**config.mk**
```make
export PLATFORM = asap7
export DESIGN_NAME = countdown_ctrl
export DESIGN_NICKNAME = d
export VERILOG_FILES = /design/src/rtl/countdown_pkg.sv /design/src/rtl/digit_buffer.sv /design/src/rtl/countdown_ctrl.sv
export SDC_FILE = /design/constraint.sdc
export NUM_CORES = 1
export LEC_CHECK = 0
export BUFFER_PORTS_ARGS = -buffer_cell BUFx4_ASAP7_75t_R
export CORE_UTILIZATION = 40
export CORNER = TC
export CTS_CLUSTER_DIAMETER = 5
export DETAILED_ROUTE_END_ITERATION = 10
export SETUP_SLACK_MARGIN = 5.0
export SLEW_MARGIN = 40
export SYNTH_ARGS = -nofsm -noshare
export SYNTH_HDL_FRONTEND = slang
export SYNTH_SLANG_ARGS = --single-unit
```
**constraint.sdc**
```tcl
# times in ps, capacitances in fF
create_clock -name clock -period 270 [get_ports clock]
set_clock_uncertainty 20 [all_clocks]
set_input_delay 40.5 -clock clock [delete_from_list [all_inputs] [get_ports clock]]
set_output_delay 40.5 -clock clock [all_outputs]
set_load 1 [all_outputs]
```
**src/rtl/countdown_pkg.sv**
```systemverilog
`default_nettype none
// ============================================================================
// Module  : countdown_pkg
// Purpose : Shared types and constants for the BCD countdown controller.
// Revision: 1.0 - initial release
// ============================================================================
package countdown_pkg;

  localparam int DIGIT_W    = 4;
  localparam int NUM_DIGITS = 3;
  localparam int DATA_W     = DIGIT_W * NUM_DIGITS;

  // Largest legal seconds-tens digit and largest legal BCD digit
  localparam logic [DIGIT_W-1:0] MAX_TENS  = 4'd5;
  localparam logic [DIGIT_W-1:0] MAX_DIGIT = 4'd9;

  // Canonical state encoding for the controller FSM
  typedef enum logic [2:0] {
    ST_IDLE  = 3'd0,
    ST_ENTRY = 3'd1,
    ST_LOAD  = 3'd2,
    ST_RUN   = 3'd3,
    ST_PAUSE = 3'd4,
    ST_DONE  = 3'd5
  } state_t;

  // True when a keypad code is a real BCD digit
  function automatic logic digit_ok(input logic [DIGIT_W-1:0] d);
    return (d <= MAX_DIGIT);
  endfunction

endpackage
`default_nettype wire

```
**src/rtl/digit_buffer.sv**
```systemverilog
`default_nettype none
// ============================================================================
// Module  : digit_buffer
// Purpose : Three-digit BCD shift register holding the keypad preset, with
//           validity flags for the start check.
// Revision: 1.0 - initial release
// ============================================================================
module digit_buffer
  import countdown_pkg::*;
(
  input  logic                clk,
  input  logic                rst,
  input  logic                i_shift,
  input  logic                i_clr,
  input  logic [DIGIT_W-1:0]  i_digit,
  output logic [DATA_W-1:0]   o_data,
  output logic                o_tens_ok,
  output logic                o_nonzero
);

  // Layout {min_ones, sec_tens, sec_ones}
  logic [DATA_W-1:0] r_buf;

  // New digit enters at sec_ones; the oldest (min_ones) falls off the top
  always_ff @(posedge clk) begin
    if (rst || i_clr) begin
      r_buf <= '0;
    end else if (i_shift) begin
      r_buf <= {r_buf[DATA_W-DIGIT_W-1:0], i_digit};
    end
  end

  assign o_data    = r_buf;
  assign o_tens_ok = (r_buf[2*DIGIT_W-1:DIGIT_W] <= MAX_TENS);
  assign o_nonzero = |r_buf;

endmodule
`default_nettype wire

```
**src/rtl/countdown_ctrl.sv**
```systemverilog
`default_nettype none
// ============================================================================
// Module  : countdown_ctrl
// Purpose : Control FSM for the BCD countdown chain: keypad preset entry,
//           load/clear/enable generation and timed alarm.
// Revision: 1.0 - initial release
// ============================================================================
module countdown_ctrl
  import countdown_pkg::*;
#(
  parameter int ALARM_TICKS = 3
)
(
  input  logic               clock,
  input  logic               reset,
  input  logic [DIGIT_W-1:0] digit,
  input  logic               digit_valid,
  input  logic               start,
  input  logic               stop,
  input  logic               clear,
  input  logic               tick,
  input  logic               zero,
  output logic [DATA_W-1:0]  data,
  output logic               loadn,
  output logic               clrn,
  output logic               enable,
  output logic               alarm,
  output logic               err
);

  localparam logic [2:0] c_st_idle  = ST_IDLE;
  localparam logic [2:0] c_st_entry = ST_ENTRY;
  localparam logic [2:0] c_st_load  = ST_LOAD;
  localparam logic [2:0] c_st_run   = ST_RUN;
  localparam logic [2:0] c_st_pause = ST_PAUSE;
  localparam logic [2:0] c_st_done  = ST_DONE;
  localparam logic [3:0] c_alarm_last = 4'(ALARM_TICKS - 1);

  logic [2:0]        r_state;
  logic [2:0]        w_next;
  logic [3:0]        r_alarm_cnt;
  logic              r_run_first;
  logic [DATA_W-1:0] r_data;
  logic              r_loadn, r_clrn, r_enable, r_alarm, r_err;

  logic              w_shift, w_to_idle, w_err, w_pulse_en;
  logic              w_cmd_stop, w_cmd_start, w_cmd_digit;
  logic [DATA_W-1:0] w_buf_data;
  logic              w_tens_ok, w_nonzero;

  // Only the highest-priority strobe of a cycle is acted on
  assign w_cmd_stop  = stop & ~clear;
  assign w_cmd_start = start & ~clear & ~stop;
  assign w_cmd_digit = digit_valid & ~clear & ~stop & ~start & digit_ok(digit);

  digit_buffer u_buf (
    .clk       (clock),
    .rst       (reset),
    .i_shift   (w_shift),
    .i_clr     (w_to_idle),
    .i_digit   (digit),
    .o_data    (w_buf_data),
    .o_tens_ok (w_tens_ok),
    .o_nonzero (w_nonzero)
  );

  // Next-state decode; "to idle" always implies a chain clear and buffer wipe
  always_comb begin
    w_next     = r_state;
    w_shift    = 1'b0;
    w_to_idle  = 1'b0;
    w_err      = 1'b0;
    w_pulse_en = 1'b0;
    if (clear) begin
      w_to_idle = 1'b1;
    end else begin
      case (r_state)
        c_st_idle: begin
          if (w_cmd_digit) begin
            w_shift = 1'b1;
            w_next  = c_st_entry;
          end
        end
        c_st_entry: begin
          if (w_cmd_start) begin
            if (!w_tens_ok || !w_nonzero) w_err  = 1'b1;
            else                          w_next = c_st_load;
          end else if (w_cmd_digit) begin
            w_shift = 1'b1;
          end
        end
        c_st_load: w_next = c_st_run;
        c_st_run: begin
          // zero is ignored in the first RUN cycle while the chain settles
          if (w_cmd_stop)                w_next = c_st_pause;
          else if (zero && !r_run_first) w_next = c_st_done;
          else if (tick)                 w_pulse_en = 1'b1;
        end
        c_st_pause: begin
          if (w_cmd_stop)       w_to_idle = 1'b1;
          else if (w_cmd_start) w_next    = c_st_run;
        end
        c_st_done: begin
          if (w_cmd_stop || w_cmd_start)          w_to_idle = 1'b1;
          else if (tick && r_alarm_cnt == c_alarm_last) w_to_idle = 1'b1;
        end
        default: w_to_idle = 1'b1;
      endcase
    end
    if (w_to_idle) w_next = c_st_idle;
  end

  // State, alarm tick counter and registered outputs
  always_ff @(posedge clock) begin
    if (reset) begin
      r_state     <= c_st_idle;
      r_alarm_cnt <= '0;
      r_run_first <= 1'b0;
      r_data      <= '0;
      r_loadn     <= 1'b1;
      r_clrn      <= 1'b0;
      r_enable    <= 1'b0;
      r_alarm     <= 1'b0;
      r_err       <= 1'b0;
    end else begin
      r_state     <= w_next;
      r_run_first <= (w_next == c_st_run) && (r_state != c_st_run);
      if (r_state != c_st_done)  r_alarm_cnt <= '0;
      else if (tick)             r_alarm_cnt <= r_alarm_cnt + 4'd1;
      r_data      <= w_buf_data;
      r_loadn     <= (w_next != c_st_load);
      r_clrn      <= ~w_to_idle;
      r_enable    <= w_pulse_en;
      r_alarm     <= (w_next == c_st_done);
      r_err       <= w_err;
    end
  end

  assign data   = r_data;
  assign loadn  = r_loadn;
  assign clrn   = r_clrn;
  assign enable = r_enable;
  assign alarm  = r_alarm;
  assign err    = r_err;

endmodule
`default_nettype wire

```
== Yosys cells after proc, flatten, opt, wreduce, memory -nomap -nowiden ==
Index checks and enable logic that the tools add are counted.

* Bitwise logic cells: 14
* Add/subtract/negate cells: 1
* Order comparisons: 2
* Muxes and demuxes: 21
* Reduce and logical (&&, ||, !) cells: 15
* Equality and inequality tests: 11

{| class="wikitable"
|+ Operators by type and width
! cell !! count
|-
| 2-to-1 mux 3 bit || 9
|-
| one-hot mux 3 bit (5 select lines) || 1
|-
| OR reduction 12 bit || 1
|-
| equality test 3 x 2 -> 1 bit, second input constant || 3
|-
| equality test 3 bit, second input constant || 3
|-
| 2-to-1 mux 1 bit || 9
|-
| OR reduction 4 bit || 2
|-
| bitwise AND 1 bit || 7
|-
| NOT 1 bit || 7
|-
| inequality test 3 x 2 -> 1 bit, second input constant || 2
|-
| OR reduction 5 bit || 1
|-
| adder 4 x 1 -> 4 bit, second input constant || 1
|-
| equality test 4 x 2 -> 1 bit, second input constant || 1
|-
| <= comparator 4 x 3 -> 1 bit, second input constant || 1
|-
| <= comparator 4 bit, second input constant || 1
|-
| equality test 3 x 1 -> 1 bit, second input constant || 1
|-
| logical AND 1 bit || 3
|-
| logical NOT 1 bit || 3
|-
| logical NOT 3 bit || 1
|-
| logical OR 1 bit || 3
|-
| inequality test 3 bit, second input constant || 1
|-
| one-hot mux 1 bit (3 select lines) || 1
|-
| one-hot mux 1 bit (2 select lines) || 1
|-
| OR reduction 2 bit || 1
|}

* Register bits: 37
* Logic and storage cells: 74
* Output and inout port bits: 17

== Logic depth before layout (Yosys ltp) ==
Gate-level depths: netlist (run 1).

* Depth after elaboration: 11
* Depth in mapped cells: 7
* Mapped depth without buffers: 5

== By module ==
Synthesis (run 1) repeated with hierarchy kept, for this count alone.

* Cells, all modules: 178
* Area, all modules: 23.634 sq um

{| class="wikitable"
|+ By module, submodules not included
! module !! instances !! cells each !! area each (sq um)
|-
| countdown_ctrl || 1 || 117 || 15.776
|-
| digit_buffer || 1 || 61 || 7.859
|}

== Worst setup path before layout (run 1) ==
OpenSTA, ideal clock, no wires.

* Path kind: register to register
* From: register r_state[2]
* To: register u_buf.r_buf[7] (netlist: u_buf.o_data[7])
* Data required time: 229.9 ps
* Setup slack: -12.6 ps
* Data arrival time: 242.5 ps
* Cell stages (with the launch flop): 8
* Cells stage by stage: DFFHQNx1 INVx2 OR5x1 OR2x2 BUFx6f BUFx12f NAND2x1 OA211x2

* Longest elaborated chain between the ends: 5
* Elaborated cells on any way between the ends: 12
* Those cells by class: 5 x eq/ne; 4 x mux; 3 x reduce/logical

{| class="wikitable"
|+ Ends and longest elaborated chain
! element !! line !! source
|-
| start: declaration || countdown_ctrl.sv:39 || <nowiki>logic [2:0] r_state;</nowiki>
|-
| start signal: assignment || countdown_ctrl.sv:116 || <nowiki>r_state <= c_st_idle;</nowiki>
|-
| start signal: assignment || countdown_ctrl.sv:126 || <nowiki>r_state <= w_next;</nowiki>
|-
| equality test 3 x 2 -> 1 bit, or another cell as far along || countdown_ctrl.sv:77 || <nowiki>case (r_state)</nowiki>
|-
| OR reduction 4 bit (no source line) || -- ||
|-
| one-hot mux 1 bit (3 select lines) || countdown_ctrl.sv:77 ||
|-
| 2-to-1 mux 1 bit || countdown_ctrl.sv:74 || <nowiki>if (clear) begin</nowiki>
|-
| logical OR 1 bit || digit_buffer.sv:26 || <nowiki>if (rst || i_clr) begin</nowiki>
|-
| end signal: assignment || digit_buffer.sv:29 || <nowiki>r_buf <= {r_buf[DATA_W-DIGIT_W-1:0], i_digit};</nowiki>
|-
| end: declaration || digit_buffer.sv:22 || <nowiki>logic [DATA_W-1:0] r_buf;</nowiki>
|}

Several ways; a longest one is shown, not always the timed one.
A chain may end at the register's enable or synchronous reset.

== Worst setup path in the final report (run 1) ==
* From: register r_alarm_cnt[2]
* To: register u_buf.r_buf[6] (netlist: u_buf.o_data[6])

* Longest elaborated chain between the ends: 7

{| class="wikitable"
|+ Ends and longest elaborated chain
! element !! line !! source
|-
| start: declaration || countdown_ctrl.sv:41 || <nowiki>logic [3:0] r_alarm_cnt;</nowiki>
|-
| start signal: assignment || countdown_ctrl.sv:129 || <nowiki>else if (tick) r_alarm_cnt <= r_alarm_cnt + 4'd1;</nowiki>
|-
| equality test 4 x 2 -> 1 bit || countdown_ctrl.sv:105 || <nowiki>else if (tick && r_alarm_cnt == c_alarm_last) w_to_idle = 1'b1;</nowiki>
|-
| logical AND 1 bit || countdown_ctrl.sv:105 ||
|-
| 2-to-1 mux 1 bit || countdown_ctrl.sv:105 ||
|-
| 2-to-1 mux 1 bit || countdown_ctrl.sv:104 || <nowiki>if (w_cmd_stop || w_cmd_start) w_to_idle = 1'b1;</nowiki>
|-
| one-hot mux 1 bit (3 select lines) || countdown_ctrl.sv:77 ||
|-
| 2-to-1 mux 1 bit || countdown_ctrl.sv:74 ||
|-
| logical OR 1 bit || digit_buffer.sv:26 ||
|}

No other way between the ends.

==> qor.yml, run 1 <==
startpoint: "r_alarm_cnt[2]"
yosysMostFrequentCell: "DFFHQNx1"
final_cell_count_no_fill: 292
crit_path_max_incr_delay_ps: 67
cp_cell_sequence: "INVx1, OR4x1, AO221x2, BUFx3, OA211x2"
rr_startpoint: "r_alarm_cnt[2]"
clk_latency_ps: 54
grt_usage_pct: 5.74
rsz0062_at_grt: "false"
tightest_slew_ps: 54.0
leakage_uw: 0.0307
ys_seq_area_share_pct: 45.9
multi_input_area_um2: 10.2
grt_pass1_vias: 1570
start_util_pct: 40.8
wire_per_inst_um: 1.34
antenna_cells: 0
start_kind: "flop"
synthFlopType: "DFFHQNx1"
max_freq_mhz: 3910
clock_path_buffers: 2
min_period_over_period_pct: 94.7
netlist_area_um2: 23.5
critPathBufInv: 2
vdd_drop_max_mv: 2.26
regArea_um2: 10.8
slowest_stage: "DFFHQNx1"
dp.cells: 278
endpoint_kind: "flop"
status: "completed"
syn_to_final_growth_pct: 29.5
fp.dieH_um: 9.67
ys_ff_latch: 37
crit_required_ps: 303
syn_avg_cell_area_um2: 0.132
synth.distinct_cells: 31
synth_cells: 178
io_pins: 29
clkSinkCount: 37
drtPass1Iterations: 3
overflow: 0
synth_warnings: 1
nNetsFinal: 247
crit_family: "compound AO/OA/AOI/OAI gates"
maxSlewHeadroom_pct: 83.1
hp-class: "input port to flop"
synth_area_leaders: "DFFHQNx1, OA211x2, INVx1"
post_cts.repair.setup_buffers: 0
drv_cap: 0
fill_cells: 293
ant_nets: 0
grt_pass1_wl_um: 665
numPortBuffers: 28
hold_viol_final: 0
fin_crit_ps: 256
fin_util_pct: 52.9
synth.top_cell.area_share_pct: 45.9
synth_common_cells: "DFFHQNx1, INVx1, NAND2x1, NOR2x1, OA211x2"
cts_buffers: 5
viasPerCell: 5.29
cts_tree: "built"
grt_max_degree: 15
drive_gt1_share_pct: 42.4
setup_viol: 0
dieArea_um2: 93.4
place_hpwl_um: 306
drc: 0
synth_top_cell_by_area: "DFFHQNx1"
worstSetupPathType: "flop to flop"
worst_ep_arrival_time_ps: 289
cp_max_fo: 13
gp_congestion: 0.521
routed_wirelength_um: 392
h-tree-depth: 2
die_w_um: 9.67
vias: 1546
core-area_um2: 57.6
slew_viol_final: 0
initialDrtViolationCount: 31
cts-root-buf: "BUFx2"
async_reset_ff_share_pct: 0
clk_pin_slew_ps: 38
syn-num-nets: 190
min-delay-start: "reset"
power.density_nw_per_um2: 9860
rows: 28
==> power by group <==
group	total (uW)	internal (uW)	switching, uW
sequential	168	166	1.67
clock	83.3	26.5	56.8
combinational	48.7	25.3	23.4
total	300	218	81.9
==> worst min-delay path, delay by kind of cell <==
kind          cells  cell delay, ps
simple gates      1              14
buf+inv           2              49
==> area by class of cell <==
cell class | instances | share of cell area [%]
clock inverters | 2 | 0.575
clock buffers | 6 | 1.44
repair buffers | 59 | 18.4
flip-flops and latches | 37 | 35.5
inverters | 35 | 5.08
well taps | 56 | 5.37
multi-input cells | 97 | 33.7
==> flip-flops by register name (all words and copies together) (netlist names) <==
| name | flops |
|---|---|
| r_state | 3 |
| clrn | 1 |
| r_alarm_cnt | 4 |
| alarm | 1 |
| u_buf.o_data | 12 |
| enable | 1 |
| err | 1 |
| loadn | 1 |
| r_run_first | 1 |
| data | 12 |
==> layer usage <==
layer	part of all wire (%)	global-route usage (%)	routed length [um]	up-vias
M4	9.2	2.72	36	17
M6	0	0	0	0
M3	45	10.5	176	62
M5	4.1	2.27	16	0
M2	42	12.8	163	773
M7	0	0	0	-
M1	-	-	-	694
==> what timing repair did <==
item / in CTS / in global routing
hold endpoints to repair: 4 / 1
gates resized for setup: 0 / 1
endpoints found under the setup margin: 0 / 1
hold buffers: 5 / 1
==> layout by cell type, fill, tap and decap left out <==
| master | n |
|---|---|
| AND2x2 | 6 |
| AND3x1 | 6 |
| AND3x4 | 1 |
| AND4x1 | 7 |
| AND4x2 | 1 |
| AO21x1 | 1 |
| AO221x1 | 1 |
| AO221x2 | 1 |
| AOI211x1 | 1 |
| AOI221x1 | 1 |
| BUFx2 | 12 |
| BUFx3 | 23 |
| BUFx4 | 28 |
| BUFx6f | 2 |
| DFFHQNx1 | 37 |
| INVx1 | 34 |
| INVx2 | 1 |
| INVx3 | 1 |
| INVx5 | 1 |
| NAND2x1 | 17 |
| NOR2x1 | 17 |
| NOR3x1 | 1 |
| OA211x2 | 13 |
| OA21x2 | 4 |
| OA22x2 | 1 |
| OA31x2 | 1 |
| OAI21x1 | 3 |
| OAI22x1 | 1 |
| OR2x2 | 1 |
| OR2x6 | 1 |
| OR3x1 | 4 |
| OR4x1 | 3 |
| OR5x1 | 2 |
| XNOR2x2 | 2 |
==> stage by stage <==
stage	instance area, um^2	power (uW)	TNS (ps)	worst slack [ps]	hold WS, ps
after global routing	30.4	309	0	7.59	9.97
after CTS	30.3	301	0	12.2	0.0327
after detailed placement	29.3	222	-19.6	-3.91	47.9
after global placement	29.3	222	0	0.0104	48.1
final	30.4	300	0	14.3	11.8
after floorplan	23.5	208	-97.3	-12.6	22.4
==> kinds of logic after synthesis <==
logic type | after synthesis | synth area share [%]
simple gates | 67 | 26.6
buf+inv | 44 | 11.0
flops | 37 | 45.9
compound gates | 28 | 15.1
xor+xnor | 2 | 1.36
==> path summary, 6_finish.rpt <==
| check | endpoint | slack (ps) | depth (start not counted) |
|---|---|---|---|
| worst max-delay path | u_buf.o_data[6] | 14 | 5 |
| worst max register to register | u_buf.o_data[6] | 14 | 5 |
| worst min register to register | data[11] | 45 | 2 |
| worst min-delay path | data[9] | 12 | 3 |
No activity file was read; power rests on OpenSTA's default activity.
==> run 2: changes to the inputs <==
--- a/config.mk
+++ b/config.mk
@@ -6,10 +6,11 @@
 export NUM_CORES = 1
 export LEC_CHECK = 0
 export BUFFER_PORTS_ARGS = -buffer_cell BUFx4_ASAP7_75t_R
-export CORE_UTILIZATION = 40
+export CORE_UTILIZATION = 51
 export CORNER = TC
 export CTS_CLUSTER_DIAMETER = 5
 export DETAILED_ROUTE_END_ITERATION = 10
+export PLACE_DENSITY = 0.77
 export SETUP_SLACK_MARGIN = 5.0
 export SLEW_MARGIN = 40
 export SYNTH_ARGS = -nofsm -noshare
==> qor.yml, run 2 (synthesis results as in run 1) <==
io_pins: 29  # unchanged
drv_cap: 0  # unchanged
power_uw: 337  # was 300 uW
h-tree-depth: 2  # unchanged
clk_latency_ps: 54  # about the same
place_hpwl_um: 312  # was 306 um
setup_viol: 0  # unchanged
fill_cells: 234  # was 293
tightest_slew_ps: 53.8  # was 54.0 ps
worst_ep_arrival_time_ps: 282  # was 289 ps
grt_use_m2_pct: 13.5  # was 12.8%
nNetsFinal: 250  # was 247
switching_share_pct: 24.1  # was 27.3%
seqPwrFrac_pct: 50.0  # was 56.0%
power.switching_uw: 81.3  # was 81.9 uW
max_freq_mhz: 3830  # was 3910 MHz
drtPass1Iterations: 2  # was 3
timing.reg2reg.setup_slack_ps: 9  # was 14 ps
rsz0062_at_grt: "false"  # unchanged
timing.rr.end: "u_buf.o_data[7]"  # was u_buf.o_data[6]
drive_gt1_share_pct: 43.5  # was 42.4%
cp_cell_sequence: "INVx2, OR5x1, OR2x2, BUFx6f, NAND2x1, OA211x2"  # was INVx1, OR4x1, AO221x2, BUFx3, OA211x2
syn_to_final_growth_pct: 30.5  # was 29.5%
clock_path_buffers: 2  # unchanged
overflow: 0  # unchanged
cts_buffers: 5  # unchanged
rr_worst_depth: 6  # was 5
hold_viol_final: 0  # unchanged
rows: 24  # was 28
p_comb_share_pct: 14.7  # was 16.2%
slowest_stage: "DFFHQNx1"  # unchanged
crit_required_ps: 291  # was 303 ps
routed_wirelength_um: 411  # was 392 um
cp_max_fo: 9  # was 13
wire_per_inst_um: 1.43  # was 1.34 um
grt_pass1_wl_um: 674  # was 665 um
numPortBuffers: 28  # unchanged
fin_crit_ps: 261  # was 256 ps
clkSinkCount: 37  # unchanged
cts_tree: "built"  # unchanged
drc: 0  # unchanged
worstSetupPathType: "flop to flop"  # unchanged
start_util_pct: 53.7  # was 40.8%
holdPathEnd: "data[0]"  # was data[9]
rr_startpoint: "r_state[2]"  # was r_alarm_cnt[2]
vdd_drop_max_mv: 3.27  # was 2.26 mV
use_m3_pct: 14.1  # was 10.5%
die_w_um: 8.79  # was 9.67 um
clk_pin_slew_ps: 36  # was 38 ps
crit_path_max_incr_delay_ps: 64  # was 67 ps
vias: 1644  # was 1546
setup_tns_ps: 0  # unchanged
holdPathStages: 3  # unchanged
clockPowerShare_pct: 35.4  # was 27.8%
leakage_uw: 0.0315  # was 0.0307 uW
fp.dieH_um: 8.79  # was 9.67 um
hp-class: "input port to flop"  # unchanged
layout_commonest_cell: "DFFHQNx1"  # unchanged
ant_nets: 0  # unchanged
grt_max_degree: 19  # was 15
grt_usage_pct: 6.89  # was 5.74%
maxSlewHeadroom_pct: 83.2  # was 83.1%
cts-root-buf: "BUFx2"  # unchanged
endpoint_kind: "flop"  # unchanged
min_period_over_period_pct: 96.6  # was 94.7%
grt_pass1_vias: 1591  # was 1570
start_kind: "flop"  # unchanged
gr-max-usage-layer: "M3"  # was M2
status: "completed"  # unchanged
core-area_um2: 43.7  # was 57.6 um^2
power.density_nw_per_um2: 11000  # was 9860 nW/um^2
slew_viol_final: 0  # unchanged
antenna_cells: 0  # unchanged
dieArea_um2: 77.2  # was 93.4 um^2
viasPerCell: 5.73  # was 5.29
final_cell_mix: "DFFHQNx1, INVx1, BUFx4, BUFx3"  # unchanged
min-delay-start: "reset"  # unchanged
gp_congestion: 0.492  # was 0.521
grt_use_m4_pct: 3.11  # was 2.72%
p_int_uw: 256  # was 218 uW
initialDrtViolationCount: 73  # was 31
==> run 2: cell types whose count changed in the layout (fill, tap and decap cells not counted) <==
cell | previous run | this run
INVx2 | 1 | 2
BUFx4f | 0 | 1
BUFx24 | 0 | 1
BUFx6f | 2 | 1
AND3x2 | 0 | 1
INVx1 | 34 | 33
INVx5 | 1 | 0
BUFx3 | 23 | 26
AND3x4 | 1 | 0
==> run 2: how the worst max path moves through the flow <==
stage	end	from	slack, ps
floorplan	u_buf.o_data[7]	r_state[2]	-13
global placement	u_buf.o_data[7]	digit[2]	-1
detailed placement	u_buf.o_data[3]	digit[2]	-4
CTS	u_buf.o_data[7]	r_state[2]	11
global route	u_buf.o_data[1]	r_state[2]	4
finish	u_buf.o_data[7]	r_state[2]	9
==> run 2: repair_timing <==
item,in CTS,in global routing
hold buffers,3,3
resized for setup,0,1
hold endpoints to repair,2,3
setup buffers,0,5
endpoints found under the setup margin,0,7
==> run 2: layout make-up <==
type                       count  area (um^2)  area share, %
timing repair buffer          62         5.79           18.9
clock buffer                   7        0.919           2.99
multi-input combinational     97         10.1           33.1
tap                           48         1.40           4.56
clock inverter                 1       0.0729          0.238
sequential                    37         10.8           35.2
inverter                      35         1.56           5.09
==> run 2: power by group through the flow <==
stage	sequential [uW]	clock (uW)	combinational (uW)
6_report	169	119	49.5
5_1_grt	169	125	51.6
4_1_cts	168	120	45.9
3_5_place_dp	176	0	45.3
3_3_place_gp	176	0	44.5
2_1_floorplan	176	0	31.5
==> run 2: worst max-delay path, delay by kind of cell (launching register included) <==
kind | cells | cell delay [ps]
AOI/OAI and AO/OA | 1 | 28
and+or+nand+nor | 3 | 89
buffers and inverters | 2 | 45
DFF | 1 | 64
==> run 2: metrics by stage <==
step | cell area (um^2) | setup slack, ps | cells | hold slack [ps] | utilization, %
global route | 30.7 | 4.08 | 287 | 9.13 | 70.1
detailed placement | 28.7 | -3.74 | 267 | 48.1 | 65.7
CTS | 29.9 | 11.1 | 278 | 0.601 | 68.4
global placement | 28.7 | -1.39 | 267 | 47.1 | 65.7
floorplan | 23.5 | -12.6 | 178 | 22.4 | -
finish | 30.7 | 9.24 | 287 | 11.7 | 70.1
==> run 2: metal layers <==
layer / up-vias / wire length (um)
M5: 0 / 15
M3: 55 / 213
M4: 19 / 24
M2: 870 / 158
M7: - / 0
M6: 0 / 0
M1: 700 / -
==> run 3: changes to the inputs <==
--- a/config.mk
+++ b/config.mk
@@ -6,9 +6,10 @@
 export NUM_CORES = 1
 export LEC_CHECK = 0
 export BUFFER_PORTS_ARGS = -buffer_cell BUFx4_ASAP7_75t_R
+export CORE_ASPECT_RATIO = 0.75
 export CORE_UTILIZATION = 51
 export CORNER = TC
-export CTS_CLUSTER_DIAMETER = 5
+export CTS_CLUSTER_DIAMETER = 25
 export DETAILED_ROUTE_END_ITERATION = 10
 export PLACE_DENSITY = 0.77
 export SETUP_SLACK_MARGIN = 5.0
==> qor.yml, run 3 (synthesis results as in run 1) <==
status: "completed"  # unchanged
vias: 1678  # was 1644
critPathBufInv: 1  # was 2
power_uw: 316  # was 337 uW
clk_pin_slew_ps: 37  # was 36 ps
tightest_slew_ps: 52.4  # was 53.8 ps
maxSlewHeadroom_pct: 83.6  # was 83.2%
grt_use_m2_pct: 14.8  # was 13.5%
worstSetupPathType: "flop to flop"  # unchanged
cp_cell_sequence: "NAND2x1, OR4x1, AO221x2, BUFx3, OA211x2"  # was INVx2, OR5x1, OR2x2, BUFx6f, NAND2x1, OA211x2
min-delay-start: "reset"  # unchanged
core-area_um2: 44.1  # was 43.7 um^2
cts-root-buf: "BUFx2"  # unchanged
gr-max-usage-layer: "M2"  # was M3
overflow: 0  # unchanged
vdd_drop_max_mv: 4.19  # was 3.27 mV
clock_path_buffers: 2  # unchanged
crit_family: "compound AO/OA/AOI/OAI gates"  # was simple AND/OR/NAND/NOR gates
slowest_stage: "DFFHQNx1"  # unchanged
crit_required_ps: 301  # was 291 ps
cp_max_fo: 13  # was 9
fp.dieH_um: 7.88  # was 8.79 um
h-tree-depth: 2  # unchanged
power.density_nw_per_um2: 10500  # was 11000 nW/um^2
fin_ws_ps: 11.0  # was 9.24 ps
power.switching_uw: 81.1  # was 81.3 uW
drtPass1Iterations: 4  # was 2
rows: 21  # was 24
grt_pass1_wl_um: 645  # was 674 um
viasPerCell: 6.01  # was 5.73
min_period_over_period_pct: 95.9  # was 96.6%
hold_viol_final: 0  # unchanged
max_freq_mhz: 3860  # was 3830 MHz
cts_buffers: 5  # unchanged
hp-class: "input port to flop"  # unchanged
io_pins: 29  # unchanged
dp_slack_ps: -4.25  # was -3.74 ps
final_cell_mix: "DFFHQNx1, INVx1, BUFx4, BUFx3"  # unchanged
grt_usage_pct: 6.69  # was 6.89%
syn_to_final_growth_pct: 28.4  # was 30.5%
antenna_cells: 0  # unchanged
setup_viol: 0  # unchanged
clk_latency_ps: 54  # about the same
worst_ep_arrival_time_ps: 290  # was 282 ps
p_int_uw: 235  # was 256 uW
start_kind: "flop"  # unchanged
die_w_um: 9.84  # was 8.79 um
clkSinkCount: 37  # unchanged
rsz0062_at_grt: "false"  # unchanged
leakage_uw: 0.0311  # was 0.0315 uW
gp_congestion: 0.544  # was 0.492
numPortBuffers: 28  # unchanged
rr_startpoint: "r_alarm_cnt[3]"  # was r_state[2]
use_m3_pct: 12.3  # was 14.1%
grt_use_m4_pct: 2.24  # was 3.11%
endpoint_kind: "flop"  # unchanged
crit_path_max_incr_delay_ps: 71  # was 64 ps
drv_cap: 0  # unchanged
hold-worst-slack_ps: 11.5  # was 11.7 ps
grt_pass1_vias: 1546  # was 1591
place_hpwl_um: 308  # was 312 um
cts_tree: "built"  # unchanged
startpoint: "r_alarm_cnt[3]"  # was r_state[2]
slew_viol_final: 0  # unchanged
p_comb_share_pct: 15.4  # was 14.7%
nNetsFinal: 248  # was 250
clockPowerShare_pct: 31.4  # was 35.4%
initialDrtViolationCount: 44  # was 73
routed_wirelength_um: 390  # was 411 um
fin_crit_ps: 259  # was 261 ps
ant_nets: 0  # unchanged
drive_gt1_share_pct: 42.6  # was 43.5%
dieArea_um2: 77.5  # was 77.2 um^2
drc: 0  # unchanged
layout_commonest_cell: "DFFHQNx1"  # unchanged
grt_max_degree: 15  # was 19
wire_per_inst_um: 1.40  # was 1.43 um
switching_share_pct: 25.6  # was 24.1%
fin_area_um2: 30.2  # was 30.7 um^2
place_area_um2: 28.8  # was 28.7 um^2
seqPwrFrac_pct: 53.1  # was 50.0%
start_util_pct: 53.3  # was 53.7%
[run 3: worst paths after layout]
path | endpoint | slack (ps) | cells past startpoint
worst min register to register | data[10] | 45 | 2
worst min-delay path | data[10] | 12 | 3
worst max-delay path | u_buf.o_data[2] | 11 | 5
worst max register to register | u_buf.o_data[2] | 11 | 5
[run 3: cell type report]
cell class	count	area (um^2)
fillers	234	13.9
clock buffers	7	0.685
inverters	35	1.55
repair buffers	60	5.69
flip-flops and latches	37	10.8
well taps	42	1.22
clock inverters	1	0.102
multi-input cells	97	10.1
[run 3: power by group through the flow]
stage	logic, uW	registers (uW)	clock network (uW)
6_report	48.8	168	99.4
5_1_grt	50.8	168	106
4_1_cts	47.6	168	101
3_5_place_dp	47.2	175	0
3_3_place_gp	46.5	175	0
2_1_floorplan	31.5	176	0
[run 3: through the flow]
step | setup TNS, ps | util [%] | cells
detailed placement | -12.2 | 65.3 | 263
floorplan | -97.3 | - | 178
finish | 0 | 68.5 | 279
global route | 0 | 68.5 | 279
global placement | -0.573 | 65.3 | 263
CTS | 0 | 67.4 | 273
[run 3: repair_timing]
| action | CTS | global route |
|---|---|---|
| endpoints found under the setup margin | 0 | 6 |
| gates resized for setup | 0 | 0 |
| setup buffers | 0 | 2 |
| hold buffers | 2 | 4 |
| endpoints found under the hold margin | 1 | 4 |
[run 3: routing by layer]
layer / share of wire, % / routed length (um) / up-vias
M1: - / - / 696
M2: 41 / 158 / 865
M3: 45 / 174 / 97
M4: 9.2 / 36 / 20
M5: 5.4 / 21 / 0
M6: 0 / 0 / 0
M7: 0 / 0 / -
[run 3: worst min-delay path, stage by stage]
cell and delay (ps):
BUFx4 20, BUFx3 28, NOR2x1 13
